File: src/rtl/accel_job_sequencer.sv
// accel_job_sequencer
//
// Wishbone master that runs one complete job through the matrix
// accelerator's register window. It writes the job header, streams operands
// A and B from an upstream valid/ready source, writes the go word, polls the
// status word until the accelerator reports completion, and then reads the
// N x N result out as a valid/ready stream.
//
// Ports
//   wb_clk_i, wb_rst_ni          clock, asynchronous active-low reset
//   start_i, op_i                start request (IDLE only) and op code
//   in_valid_i/in_ready_o/in_data_i     operand stream (A then B, row-major)
//   out_valid_o/out_ready_i/out_data_o/out_last_o  result stream, row-major
//   busy_o, done_o, err_o        job status (done is a 1-cycle pulse,
//                                err is a sticky timeout flag)
//   wbm_*                        single-beat Wishbone master port
//
// Every output comes straight from a register. After each ack the strobe is
// held low for one cycle because the slave ignores a strobe in the cycle
// after its ack.
module accel_job_sequencer #(
  parameter logic [31:0] ADDR_OFFSET    = 32'h3010_0000,
  parameter int          MEM_SIZE       = 4,
  parameter int          TIMEOUT_CYCLES = 1024
) (
  input  logic        wb_clk_i,
  input  logic        wb_rst_ni,
  input  logic        start_i,
  input  logic [31:0] op_i,
  input  logic        in_valid_i,
  output logic        in_ready_o,
  input  logic [31:0] in_data_i,
  output logic        out_valid_o,
  input  logic        out_ready_i,
  output logic [31:0] out_data_o,
  output logic        out_last_o,
  output logic        busy_o,
  output logic        done_o,
  output logic        err_o,
  output logic [31:0] wbm_adr_o,
  output logic [31:0] wbm_dat_o,
  input  logic [31:0] wbm_dat_i,
  output logic        wbm_we_o,
  output logic        wbm_stb_o,
  output logic        wbm_cyc_o,
  input  logic        wbm_ack_i
);

  localparam int NN    = MEM_SIZE * MEM_SIZE;
  localparam int IDX_W = $clog2(2 * NN + 1) + 1;
  localparam int TMO_W = $clog2(TIMEOUT_CYCLES + 1);

  localparam logic [IDX_W-1:0] HDR_LAST  = IDX_W'(4);
  localparam logic [IDX_W-1:0] DATA_LAST = IDX_W'(2 * NN - 1);
  localparam logic [IDX_W-1:0] RES_LAST  = IDX_W'(NN - 1);
  localparam logic [TMO_W-1:0] TMO_LAST  = TMO_W'(TIMEOUT_CYCLES - 1);

  localparam logic [31:0] WORD_GO    = 32'd5;
  localparam logic [31:0] WORD_DATA  = 32'd6;
  localparam logic [31:0] WORD_RES   = 32'(NN / 4);
  localparam logic [31:0] GO_VALUE   = 32'hFFFF_FFFF;

  localparam logic [2:0] S_IDLE    = 3'd0;
  localparam logic [2:0] S_WR_HDR  = 3'd1;
  localparam logic [2:0] S_WR_DATA = 3'd2;
  localparam logic [2:0] S_WR_GO   = 3'd3;
  localparam logic [2:0] S_POLL    = 3'd4;
  localparam logic [2:0] S_RD_RES  = 3'd5;
  localparam logic [2:0] S_OUT     = 3'd6;
  localparam logic [2:0] S_FIN     = 3'd7;

  function automatic logic [31:0] word_addr(input logic [31:0] word);
    return ADDR_OFFSET + (word << 2);
  endfunction

  logic [2:0]       state_q, state_d;
  logic [IDX_W-1:0] idx_q, idx_d;
  logic [TMO_W-1:0] tmo_q, tmo_d;
  logic             stb_q, stb_d;
  logic             gap_q, gap_d;
  logic             we_q, we_d;
  logic [31:0]      adr_q, adr_d;
  logic [31:0]      dat_q, dat_d;
  logic [31:0]      op_q, op_d;
  logic             in_ready_q, in_ready_d;
  logic             out_valid_q, out_valid_d;
  logic [31:0]      out_data_q, out_data_d;
  logic             out_last_q, out_last_d;
  logic             busy_q, busy_d;
  logic             done_q, done_d;
  logic             err_q, err_d;
  logic             ack_seen;
  logic             tmo_hit;

  always_comb begin
    state_d     = state_q;
    idx_d       = idx_q;
    tmo_d       = tmo_q;
    stb_d       = stb_q;
    gap_d       = 1'b0;
    we_d        = we_q;
    adr_d       = adr_q;
    dat_d       = dat_q;
    op_d        = op_q;
    out_valid_d = out_valid_q;
    out_data_d  = out_data_q;
    out_last_d  = out_last_q;
    busy_d      = busy_q;
    done_d      = 1'b0;
    err_d       = err_q;

    ack_seen = stb_q & wbm_ack_i;
    tmo_hit  = stb_q & ~wbm_ack_i & (tmo_q == TMO_LAST);

    // Bus cycle bookkeeping: an ack ends the beat and opens the gap cycle.
    if (stb_q) begin
      if (wbm_ack_i) begin
        stb_d = 1'b0;
        gap_d = 1'b1;
        tmo_d = '0;
      end else begin
        tmo_d = tmo_q + 1'b1;
      end
    end

    // New strobes are only launched while stb is low, which is never the
    // ack cycle itself, so the gap cycle is always preserved.
    case (state_q)
      S_IDLE: begin
        if (start_i) begin
          op_d    = op_i;
          err_d   = 1'b0;
          busy_d  = 1'b1;
          idx_d   = '0;
          state_d = S_WR_HDR;
          stb_d   = 1'b1;
          we_d    = 1'b1;
          adr_d   = word_addr(32'd0);
          dat_d   = op_i;
        end
      end
      S_WR_HDR: begin
        if (ack_seen) begin
          if (idx_q == HDR_LAST) begin
            idx_d   = '0;
            state_d = S_WR_DATA;
          end else begin
            idx_d = idx_q + 1'b1;
          end
        end else if (!stb_q) begin
          stb_d = 1'b1;
          we_d  = 1'b1;
          adr_d = word_addr(32'(idx_q));
          dat_d = (idx_q == '0) ? op_q : 32'(MEM_SIZE);
        end
      end
      S_WR_DATA: begin
        if (ack_seen) begin
          if (idx_q == DATA_LAST) begin
            idx_d   = '0;
            state_d = S_WR_GO;
          end else begin
            idx_d = idx_q + 1'b1;
          end
        end else if (in_ready_q && in_valid_i) begin
          stb_d = 1'b1;
          we_d  = 1'b1;
          adr_d = word_addr(WORD_DATA + 32'(idx_q));
          dat_d = in_data_i;
        end
      end
      S_WR_GO: begin
        if (ack_seen) begin
          state_d = S_POLL;
        end else if (!stb_q) begin
          stb_d = 1'b1;
          we_d  = 1'b1;
          adr_d = word_addr(WORD_GO);
          dat_d = GO_VALUE;
        end
      end
      S_POLL: begin
        // A non-zero status just falls through to another poll after the gap.
        if (ack_seen) begin
          if (wbm_dat_i == '0) begin
            idx_d   = '0;
            state_d = S_RD_RES;
          end
        end else if (!stb_q) begin
          stb_d = 1'b1;
          we_d  = 1'b0;
          adr_d = word_addr(WORD_GO);
        end
      end
      S_RD_RES: begin
        if (ack_seen) begin
          out_data_d  = wbm_dat_i;
          out_valid_d = 1'b1;
          out_last_d  = (idx_q == RES_LAST);
          state_d     = S_OUT;
        end else if (!stb_q) begin
          stb_d = 1'b1;
          we_d  = 1'b0;
          adr_d = word_addr(WORD_RES + 32'(idx_q));
        end
      end
      S_OUT: begin
        // The next read is issued in the handshake cycle itself so its
        // strobe lands one cycle after the consumer takes the word.
        if (out_ready_i) begin
          out_valid_d = 1'b0;
          out_last_d  = 1'b0;
          if (idx_q == RES_LAST) begin
            state_d = S_FIN;
          end else begin
            idx_d   = idx_q + 1'b1;
            state_d = S_RD_RES;
            stb_d   = 1'b1;
            we_d    = 1'b0;
            adr_d   = word_addr(WORD_RES + 32'(idx_q) + 32'd1);
          end
        end
      end
      S_FIN: begin
        done_d  = 1'b1;
        busy_d  = 1'b0;
        state_d = S_IDLE;
      end
      default: state_d = S_IDLE;
    endcase

    // A stuck strobe abandons the job from any state.
    if (tmo_hit) begin
      stb_d       = 1'b0;
      gap_d       = 1'b0;
      tmo_d       = '0;
      err_d       = 1'b1;
      done_d      = 1'b1;
      busy_d      = 1'b0;
      out_valid_d = 1'b0;
      out_last_d  = 1'b0;
      state_d     = S_IDLE;
    end

    in_ready_d = (state_d == S_WR_DATA) && !stb_d && !gap_d;
  end

  always_ff @(posedge wb_clk_i or negedge wb_rst_ni) begin
    if (!wb_rst_ni) begin
      state_q     <= S_IDLE;
      idx_q       <= '0;
      tmo_q       <= '0;
      stb_q       <= 1'b0;
      gap_q       <= 1'b0;
      we_q        <= 1'b0;
      adr_q       <= '0;
      dat_q       <= '0;
      op_q        <= '0;
      in_ready_q  <= 1'b0;
      out_valid_q <= 1'b0;
      out_data_q  <= '0;
      out_last_q  <= 1'b0;
      busy_q      <= 1'b0;
      done_q      <= 1'b0;
      err_q       <= 1'b0;
    end else begin
      state_q     <= state_d;
      idx_q       <= idx_d;
      tmo_q       <= tmo_d;
      stb_q       <= stb_d;
      gap_q       <= gap_d;
      we_q        <= we_d;
      adr_q       <= adr_d;
      dat_q       <= dat_d;
      op_q        <= op_d;
      in_ready_q  <= in_ready_d;
      out_valid_q <= out_valid_d;
      out_data_q  <= out_data_d;
      out_last_q  <= out_last_d;
      busy_q      <= busy_d;
      done_q      <= done_d;
      err_q       <= err_d;
    end
  end

  assign in_ready_o  = in_ready_q;
  assign out_valid_o = out_valid_q;
  assign out_data_o  = out_data_q;
  assign out_last_o  = out_last_q;
  assign busy_o      = busy_q;
  assign done_o      = done_q;
  assign err_o       = err_q;
  assign wbm_adr_o   = adr_q;
  assign wbm_dat_o   = dat_q;
  assign wbm_we_o    = we_q;
  assign wbm_stb_o   = stb_q;
  assign wbm_cyc_o   = stb_q;

  // gap_q only shapes in_ready; keep it referenced for readability of traces.
  logic unused_gap;
  assign unused_gap = gap_q;

endmodule

File: config.mk
export PLATFORM = asap7
export DESIGN_NAME = accel_job_sequencer
export DESIGN_NICKNAME = d
export VERILOG_FILES = /design/src/rtl/accel_job_sequencer.sv
export SDC_FILE = /design/constraint.sdc
export NUM_CORES = 1
export LEC_CHECK = 0
export BUFFER_PORTS_ARGS = -buffer_cell BUFx2_ASAP7_75t_R
export CORE_ASPECT_RATIO = 0.9
export CORE_MARGIN = 1
export CORE_UTILIZATION = 36
export CORNER = TC
export DETAILED_ROUTE_END_ITERATION = 7
export PLACE_DENSITY = 0.6
export SLEW_MARGIN = 10
export SYNTH_ARGS = -nofsm -noshare
export SYNTH_HDL_FRONTEND = slang
export SYNTH_SLANG_ARGS = --single-unit
File: constraint.sdc
# times in ps, capacitances in fF
create_clock -name wb_clk_i -period 970 [get_ports wb_clk_i]
set_clock_uncertainty 10 [all_clocks]
set_input_delay 0 -clock wb_clk_i [delete_from_list [all_inputs] [get_ports wb_clk_i]]
set_output_delay 0 -clock wb_clk_i [all_outputs]
set_load 5 [all_outputs]
### After elaboration in Yosys (flattened, before gate mapping)

Index checks and enable logic that the tools add are counted.

* register bits after elaboration: 157
* output and inout port bits: 105
* input port bits: 102

* $add $sub $neg: 9
* mux-type cells: 85
* bitwise logic cells: 4
* reduce and logical (&&, ||, !) cells: 30
* equality and inequality tests: 36

Operators with widths (number)
* 32-bit two-way mux: 19
* 32-bit one-hot mux with 6 select lines: 1
* 32-bit one-hot mux with 4 select lines: 1
* 7-bit two-way mux: 9
* 2-bit inequality test, second input constant: 21
* 7-bit one-hot mux with 5 select lines: 1
* 1-bit two-way mux: 33
* 11-bit two-way mux: 3
* 3-bit two-way mux: 11
* 30-bit by 32-bit adder with 32-bit output, first input constant: 1
* 32-bit logical NOT: 1
* 30-bit by 10-bit adder with 31-bit output, first input constant: 1
* 30-bit by 11-bit adder with 31-bit output, first input constant: 1
* 30-bit by 9-bit adder with 31-bit output, first input constant: 1
* 3-bit one-hot mux with 8 select lines: 1
* 3-bit by 7-bit adder with 8-bit output, first input constant: 2
* 8-bit AND reduction: 2
* 3-bit == test, second input constant: 4
* 12-bit AND reduction: 1
* 11-bit by 1-bit adder with 11-bit output, second input constant: 1
* 11-bit by 10-bit == test with 1-bit output, second input constant: 1
* 10-bit AND reduction: 1
* 5-bit nonzero test: 2
* 8-bit by 1-bit adder with 9-bit output, second input constant: 1
* other kinds (25): 44

### Logic depth before layout (Yosys ltp)

Gate-level depths: netlist of the first run.

* depth in word-level cells: 9
* gate-level depth with buffers: 9
* depth with buffers taken out: 7

### Worst setup path after synthesis of the first run

OpenSTA, ideal clock, no wires.

* path kind: reg-to-reg
* start: register idx_q[4]
* end: register adr_q[7], in the netlist wbm_adr_o[7]
* setup time: 27.4 ps
* required time: 932.6 ps
* cell stages (with the launch flop): 10
* arrival time: 308.7 ps
* path slack: 623.9 ps
* cell sequence: DFFASRHQNx1 -> BUFx2 -> OR2x2 -> BUFx2 -> INVx1 -> AND3x1 -> FAx1 -> OA33x2 -> OA211x2 -> AOI21x1

* word-level cells in the longest chain between the ends: 6
* elaborated cells on any way between the ends: 19
* classes of those cells: 7 x add/sub; 2 x eq/ne; 9 x mux; 1 x reduce/logical

RTL lines
* start, declared: RTL line 77 `logic [IDX_W-1:0] idx_q, idx_d;`
* start signal, assigned: RTL line 268 `idx_q <= idx_d;`
* 3-bit by 7-bit adder with 8-bit output: RTL line 204, 220
* 8-bit by 1-bit adder with 9-bit output: RTL line 220 `adr_d = word_addr(WORD_RES + 32'(idx_q) + 32'd1);`
* 30-bit by 11-bit adder with 31-bit output: RTL line 73 `return ADDR_OFFSET + (word << 2);`
* 32-bit two-way mux: RTL line 213 `if (idx_q == RES_LAST) begin`
* 32-bit two-way mux: RTL line 210 `if (out_ready_i) begin`
* 32-bit one-hot mux with 6 select lines: RTL line 128 `case (state_q)`
* end signal, assigned: RTL line 273 `adr_q <= adr_d;`
* end, declared: RTL line 82 `logic [31:0] adr_q, adr_d;`

Several ways; a longest one is shown, not always the timed one. The select of a mux whose other input is x is not followed.
A chain may end at the register's enable or synchronous reset.

### Final worst setup path of the first run

* start: register state_q[2]
* end: register idx_q[1]

* word-level cells in the longest chain between the ends: 3
* elaborated cells on any way between the ends: 15
* classes of those cells: 11 x eq/ne; 1 x mux; 3 x reduce/logical

RTL lines
* start, declared: RTL line 76 `logic [2:0] state_q, state_d;`
* start signal, assigned: RTL line 267 `state_q <= state_d;`
* 3-bit == test (tied with other cells): RTL line 128
* 5-bit nonzero test (no line) or 2-bit inequality test (tied branches)
* 8-bit AND reduction (no line)

Several ways; a longest one is shown, not always the timed one.

==> impl_metrics.tcl, run 1 <==
set metrics [dict create \
    die_height_um 18.51 \
    wl_um 3112 \
    required_ps 1025 \
    cts_tree "done" \
    crit_type "register to register" \
    crit_buf_inv 0 \
    cp.arrival_ps 747 \
    path_max_fanout 33 \
    overflow 0 \
    violations "negative hold slack" \
    post-cts-setup-buffers 0 \
    cp_slowest_stage_delay_ps 149 \
    grt_pass1_vias 9031 \
    seq_power_share 0.275 \
    clockBufferDepth 2 \
    io_buffers 185 \
    outcome "finished, violations left" \
    area_growth_pct 48.22 \
    finalSetupViolCount 0 \
    fill_cells 1529 \
    synth-seq-cells 134 \
    clkPwrFrac 0.148 \
    synthTopCellsByCount "DFFASRHQNx1 (134), INVx1 (133), AO21x1 (126)" \
    rsz0062_at_grt "false" \
    syn-cell-area_sq_um 109.1 \
    firstDrtPassIters 4 \
    slew_headroom 0.1889 \
    postRouteAntennaNets 0 \
    hold_slack_ps -2.952 \
    nNetsFinal 1584 \
    path_cells "AND3x1 -> NAND2x1 -> OA211x2 -> AOI221x1 -> AND4x1 -> OR3x2" \
    maxCapViolCount 0 \
    hpwl_um 1848 \
    coreArea_sq_um 296.6 \
    power.leakage_nw 116.1 \
    slew_viol_final 0 \
    tns_ps 0 \
    clk_latency_ps 86 \
    ys_warn_count 1 \
    fmaxAchievable_mhz 1445 \
    vias 10560 \
    end_kind "register" \
    die_area_sq_um 376.7 \
    synthCells 806 \
    yosysTopAreaCell "DFFASRHQNx1" \
    ys_types 39 \
    post-route-period-util 0.7136 \
    use_m2 0.2127 \
    grt_usage 0.09193 \
    drc 0 \
    p_per_area_nw_per_um2 7091 \
    drt-vias-per-instance 6.543 \
    grt_max_degree 75 \
    hold_path_class "input port to async pin" \
    grtUsagem4 0.02521 \
    synth_most_common_cell "DFFASRHQNx1" \
    hold_violations 4 \
    ys_seq_area_frac 0.4657 \
    setup.worst_path.start_class "register" \
    reg2reg_slack_ps 278 \
    grt_pass1_wl_um 4478 \
    synth-async-reset-ratio 1.000 \
    clk_pin_slew_ps 22 \
    combPwrFrac 0.577 \
    syn_avg_cell_area_sq_um 0.1353 \
    cp_slowest_cell "DFFASRHQNx1" \
    internal-power_w 0.0006665 \
    dr.first_iter.drc_count 365 \
    antennaDiodeCount 0 \
    clockRootBuffer "BUFx4" \
    use_m3 0.1839 \
    synth_top_area_share 0.4657 \
    cts_sinks 134 \
    tightest_slew_ps 259.6 \
    start_util 0.3678 \
    numCtsBuffers 17 \
    min_period_ps 692.2 \
    p_sw_frac 0.4186 \
    htreeDepth 4 \
    top_usage_layer "M2" \
    cpLargestDelayFamily "simple AND/OR/NAND/NOR gates" \
    ys_top_cells_by_area "DFFASRHQNx1 (47%), AO21x1 (10%), INVx1 (5.3%)" \
    placementRows 60 \
    die_x_um 20.35 \
    peakVddDrop_mv 2.291 \
    drive_gt1_frac 0.4839 \
    gp_congestion 0.5512 \
    p_sw_w 0.0004800 \
    io_pins 207 \
    avgRoutedWirePerCell_um 1.928 \
    ys.flop_type "DFFASRHQNx1" \
]
-- final cells by class --
| type | instances | area, sq um | area share |
|---|---|---|---|
| Clock buffer | 18 | 3.572 | 0.02209 |
| Clock inverter | 14 | 2.260 | 0.01398 |
| Inverter | 134 | 5.905 | 0.03652 |
| Multi-Input combinational cell | 452 | 45.93 | 0.2840 |
| Sequential cell | 134 | 50.80 | 0.3142 |
| Tap cell | 120 | 3.499 | 0.02164 |
| Tie cell | 155 | 6.780 | 0.04193 |
| Timing Repair Buffer | 587 | 42.95 | 0.2656 |
-- worst reg2reg max path, stage delays in order (launching register included) --
cell and delay, ps:
DFFASRHQNx1 149, AND3x1 143, NAND2x1 152, OA211x2 95, AOI221x1 61, AND4x1 46
OR3x2 18
-- registers in the layout (all words and copies together) (netlist names), 3 cells and up --
name	count
wbm_adr_o	9
wbm_dat_o	32
op_q	32
state_q	3
tmo_q	11
out_data_o	32
idx_q	7
-- kinds of logic after synthesis --
logic type / share of synthesized area
other cells: 0.0008019
flops: 0.4657
fa+ha+maj: 0.001871
compound gates: 0.2586
buf+inv: 0.1125
simple gates: 0.1546
xor+xnor: 0.005881
-- path summary, 6_finish.rpt --
| kind | end | startpoint | cells past startpoint |
|---|---|---|---|
| worst max-delay path | idx_q[1] | state_q[2] | 6 |
| worst min-delay path | wbm_dat_o[12] | wb_rst_ni | 6 |
| worst max register to register | idx_q[1] | state_q[2] | 6 |
| worst min register to register | wbm_adr_o[6] | wbm_adr_o[6] | 1 |
| max in group asynchronous | out_data_o[25] | wb_rst_ni | 5 |
| min in group wb_clk_i | wbm_dat_o[10] | op_i[10] | 6 |
-- routing by layer --
layer | up-vias | part of all wire | wire (um)
M7 | - | 0 | 0
M6 | 0 | 0 | 0
M5 | 0 | 0.050 | 157
M4 | 164 | 0.12 | 364
M3 | 809 | 0.49 | 1516
M2 | 5652 | 0.35 | 1075
M1 | 3935 | - | -
-- power by group through the flow --
stage                     Clock [W]  Combinational, W  Sequential (W)
after floorplan                   0          0.000488        0.000294
after global placement            0          0.000551        0.000318
after detailed placement          0          0.000554        0.000318
after CTS                  0.000171          0.000621        0.000315
after global routing       0.000177          0.000689        0.000320
final                      0.000170          0.000661        0.000316
-- cell usage in the layout, fill, tap and decap left out, types with 4 or more instances in the layout --
master / netlist / routed
OA211x2: 47 / 47
OR5x1: 5 / 5
TIEHIx1: 1 / 134
AOI21x1: 9 / 9
OA33x2: 4 / 4
INVx1: 133 / 133
OR3x1: 24 / 24
OA21x2: 18 / 18
TIELOx1: 1 / 21
AOI22x1: 5 / 5
DFFASRHQNx1: 134 / 134
AND3x1: 45 / 45
AO221x1: 32 / 32
BUFx10: 0 / 17
OAI21x1: 11 / 11
OR4x1: 11 / 11
AND2x2: 12 / 12
NOR2x1: 49 / 49
BUFx2: 77 / 583
AO21x1: 126 / 126
OR2x2: 12 / 12
NAND2x1: 14 / 14
AND4x1: 5 / 5
-- metrics by stage --
step           worst slack, ps  instances  total power (W)    util  cell area [sq um]
2_1_floorplan            623.9        959        0.0007814       -              115.8
3_3_place_gp             298.1       1182        0.0008690  0.4269              126.6
3_5_place_dp             293.1       1182        0.0008721  0.4269              126.6
4_1_cts                  285.8       1458         0.001107  0.5069              150.3
5_1_grt                  249.1       1614         0.001185  0.5452              161.7
6_report                 277.8       1614         0.001147  0.5452              161.7
-- timing repair --
item | CTS | global route
endpoints found under the setup margin | 0 | 0
hold buffers | 244 | 156
hold endpoints to repair | 193 | 72
(Power assumes the default switching activity.)
==> inputs of run 2 (changes only) <==
ABC_AREA = 1   (was unset)
PLACE_DENSITY = 0.61   (was 0.6)
clock period = 580 ps   (was 970 ps; I/O delays follow)
==> run 2 against run 1 <==
  * The flow now finishes without violations
  * Core utilization fell by 1.0 points
  * Critical path type unchanged
  * Wire length rose by 4.8%
  * Worst setup slack got worse by 200 ps
  * Synthesized cell count rose by 18%
  * Cell area rose by 11%
  * Register-to-register slack got worse by 200 ps
  * Power rose by 88%
==> impl_metrics.tcl, run 2 <==
set metrics [dict create \
    io_pins 207 \
    top_usage_layer "M2" \
    r2r-end "wbm_dat_o[2]" \
    hpwl_um 2036 \
    gp_congestion 0.5577 \
    ys.flop_type "DFFASRHQNx1" \
    hold_path_class "input port to register" \
    die_x_um 21.56 \
    end_kind "register" \
    final_common_cell "BUFx2" \
    use_m2 0.1956 \
    synth_most_common_cell "INVx1" \
    drc 0 \
    setup_ws_ps 82.21 \
    finish.utilization 0.5348 \
    grt_pass1_vias 9763 \
    postRouteAntennaNets 0 \
    min_from "in_valid_i" \
    peakVddDrop_mv 4.620 \
    hold_depth 9 \
    io_buffers 185 \
    rsz0062_at_grt "false" \
    synthCells 948 \
    slew_viol_final 0 \
    syn-cell-area_sq_um 123.9 \
    die_height_um 19.60 \
    die_area_sq_um 422.5 \
    cpMostUsedCell "BUFx2" \
    overflow 0 \
    cts_sinks 134 \
    finalSetupViolCount 0 \
    rr_worst_depth 11 \
    synth_top_area_share 0.4099 \
    antennaDiodeCount 0 \
    min_period_ps 497.8 \
    htreeDepth 4 \
    clk_latency_ps 87 \
    fill_cells 1678 \
    synth-seq-cells 134 \
    ctsHoldBuffers 280 \
    yosysTopAreaCell "DFFASRHQNx1" \
    path_max_fanout 32 \
    syn_avg_cell_area_sq_um 0.1307 \
    outcome "finished, final reports clean" \
    crit_type "register to register" \
    tns_ps 0 \
    power.leakage_nw 134.5 \
    clockRootBuffer "BUFx4" \
    path_cells "NAND2x2 -> NOR2x2 -> BUFx3 -> NOR2x1 -> BUFx3 -> AOI21x1 -> BUFx2 -> NAND2x1 -> BUFx2 -> AO21x1 -> BUFx2" \
    r2r_start "state_q[2]" \
    required_ps 637 \
    nNetsFinal 1784 \
    grt_max_degree 83 \
    drive_gt1_frac 0.4492 \
    vias 11130 \
    cp_slowest_cell "DFFASRHQNx1" \
    maxCapViolCount 0 \
    synthTopCellsByCount "INVx1 (178), DFFASRHQNx1 (134), NAND2x1 (115)" \
    slew_headroom 0.1205 \
    final_cell_mix "BUFx2 (626), INVx1 (178), DFFASRHQNx1 (134), TIEHIx1 (134), NAND2x1 (115)" \
    hold_path_end "in_ready_o" \
    drt-vias-per-instance 6.109 \
    dr.first_iter.drc_count 197 \
    grt_pass1_wl_um 4779 \
    ys_types 40 \
    tightest_slew_ps 281.4 \
    placementRows 64 \
    area_growth_pct 45.36 \
    post-route-period-util 0.8583 \
    cp.arrival_ps 555 \
    p_per_area_nw_per_um2 11970 \
    post-cts-setup-buffers 0 \
    wl_um 3261 \
    cp_slowest_stage_delay_ps 97 \
    setup.worst_path.start_class "register" \
    grtUsagem4 0.02998 \
    ys_top_cells_by_area "DFFASRHQNx1 (41%), NAND2x1 (8.1%), INVx1 (6.3%)" \
    clockBufferDepth 2 \
    cts_tree "done" \
    ys_seq_area_frac 0.4099 \
    synth-async-reset-ratio 1.000 \
    reg2reg_slack_ps 82 \
    grt_usage 0.08785 \
    use_m3 0.1790 \
    ys_warn_count 1 \
    numCtsBuffers 17 \
    start_util 0.3679 \
    clk_pin_slew_ps 16 \
    coreArea_sq_um 336.9 \
    hold_violations 0 \
    post-place-ws_ps 114.4 \
    avgRoutedWirePerCell_um 1.790 \
    firstDrtPassIters 4 \
    fmaxAchievable_mhz 2009 \
]
-- run 2: changes by cell type after synthesis, moves of 34 or more --
| cell | change |
|---|---|
| AND2x2 | +34 |
| AO21x1 | -44 |
| INVx1 | +45 |
| NAND2x1 | +101 |
| OA211x2 | -45 |
-- run 2: metal layers --
layer / vias to the layer above / wire length, um
M7: - / 0
M6: 0 / 0
M5: 0 / 115
M4: 150 / 300
M3: 629 / 1666
M2: 6043 / 1179
M1: 4308 / -
-- run 2: layout make-up --
cell class / instances / area (sq um) / area share
repair buffers: 637 / 46.93 / 0.2605
clock inverters: 13 / 1.371 / 0.007608
tie cells: 155 / 6.780 / 0.03763
flip-flops and latches: 134 / 50.80 / 0.2820
multi-input cells: 551 / 58.47 / 0.3245
well taps: 128 / 3.732 / 0.02072
inverters: 185 / 8.296 / 0.04605
clock buffers: 19 / 3.776 / 0.02096
-- run 2: worst max-delay path, delay by kind of cell, from the launching register on --
kind,cells,cell delay (ps)
buffers and inverters,5,198
and+or+nand+nor,4,124
DFF,1,97
AOI/OAI and AO/OA,2,38
-- run 2: power by group --
group | internal, W | leakage [nW] | switching [W]
clock network | 0.000146 | 7.01 | 0.000125
logic | 0.000592 | 106 | 0.000801
registers | 0.000415 | 21.7 | 0.0000777
-- run 2: worst max-delay path by stage --
stage,cells past startpoint,from,slack [ps],end
2_1_floorplan,9,wbm_cyc_o,271,wbm_dat_o[0]
3_3_place_gp,7,wbm_cyc_o,120,out_data_o[23]
3_5_place_dp,7,wbm_cyc_o,114,out_data_o[21]
4_1_cts,8,wbm_cyc_o,97,out_data_o[13]
5_1_grt,11,state_q[2],69,wbm_dat_o[2]
6_report,11,state_q[2],82,wbm_dat_o[2]
-- run 2: cells by family (layout without fill, tap and decap cells) --
family                   after synthesis  count (layout)  share of synthesized area
buffers and inverters                261             854                     0.1178
adder cells (fa/ha/maj)                1               1                   0.001647
flip-flops                           134             134                     0.4099
XOR/XNOR                               7               7                   0.009059
AND/OR/NAND/NOR                      323             323                     0.2431
other                                  2             155                  0.0007059
AO/OA/AOI/OAI                        220             220                     0.2179
-- run 2: through the flow --
stage	total power, W	cells	hold WS [ps]	area, sq um
after floorplan	0.001463	1101	-31.16	130.6
after global placement	0.001612	1347	19.09	142.6
after detailed placement	0.001620	1347	19.51	142.6
after CTS	0.002112	1659	-57.23	168.3
after global routing	0.002239	1822	0.4259	180.2
final	0.002157	1822	5.026	180.2
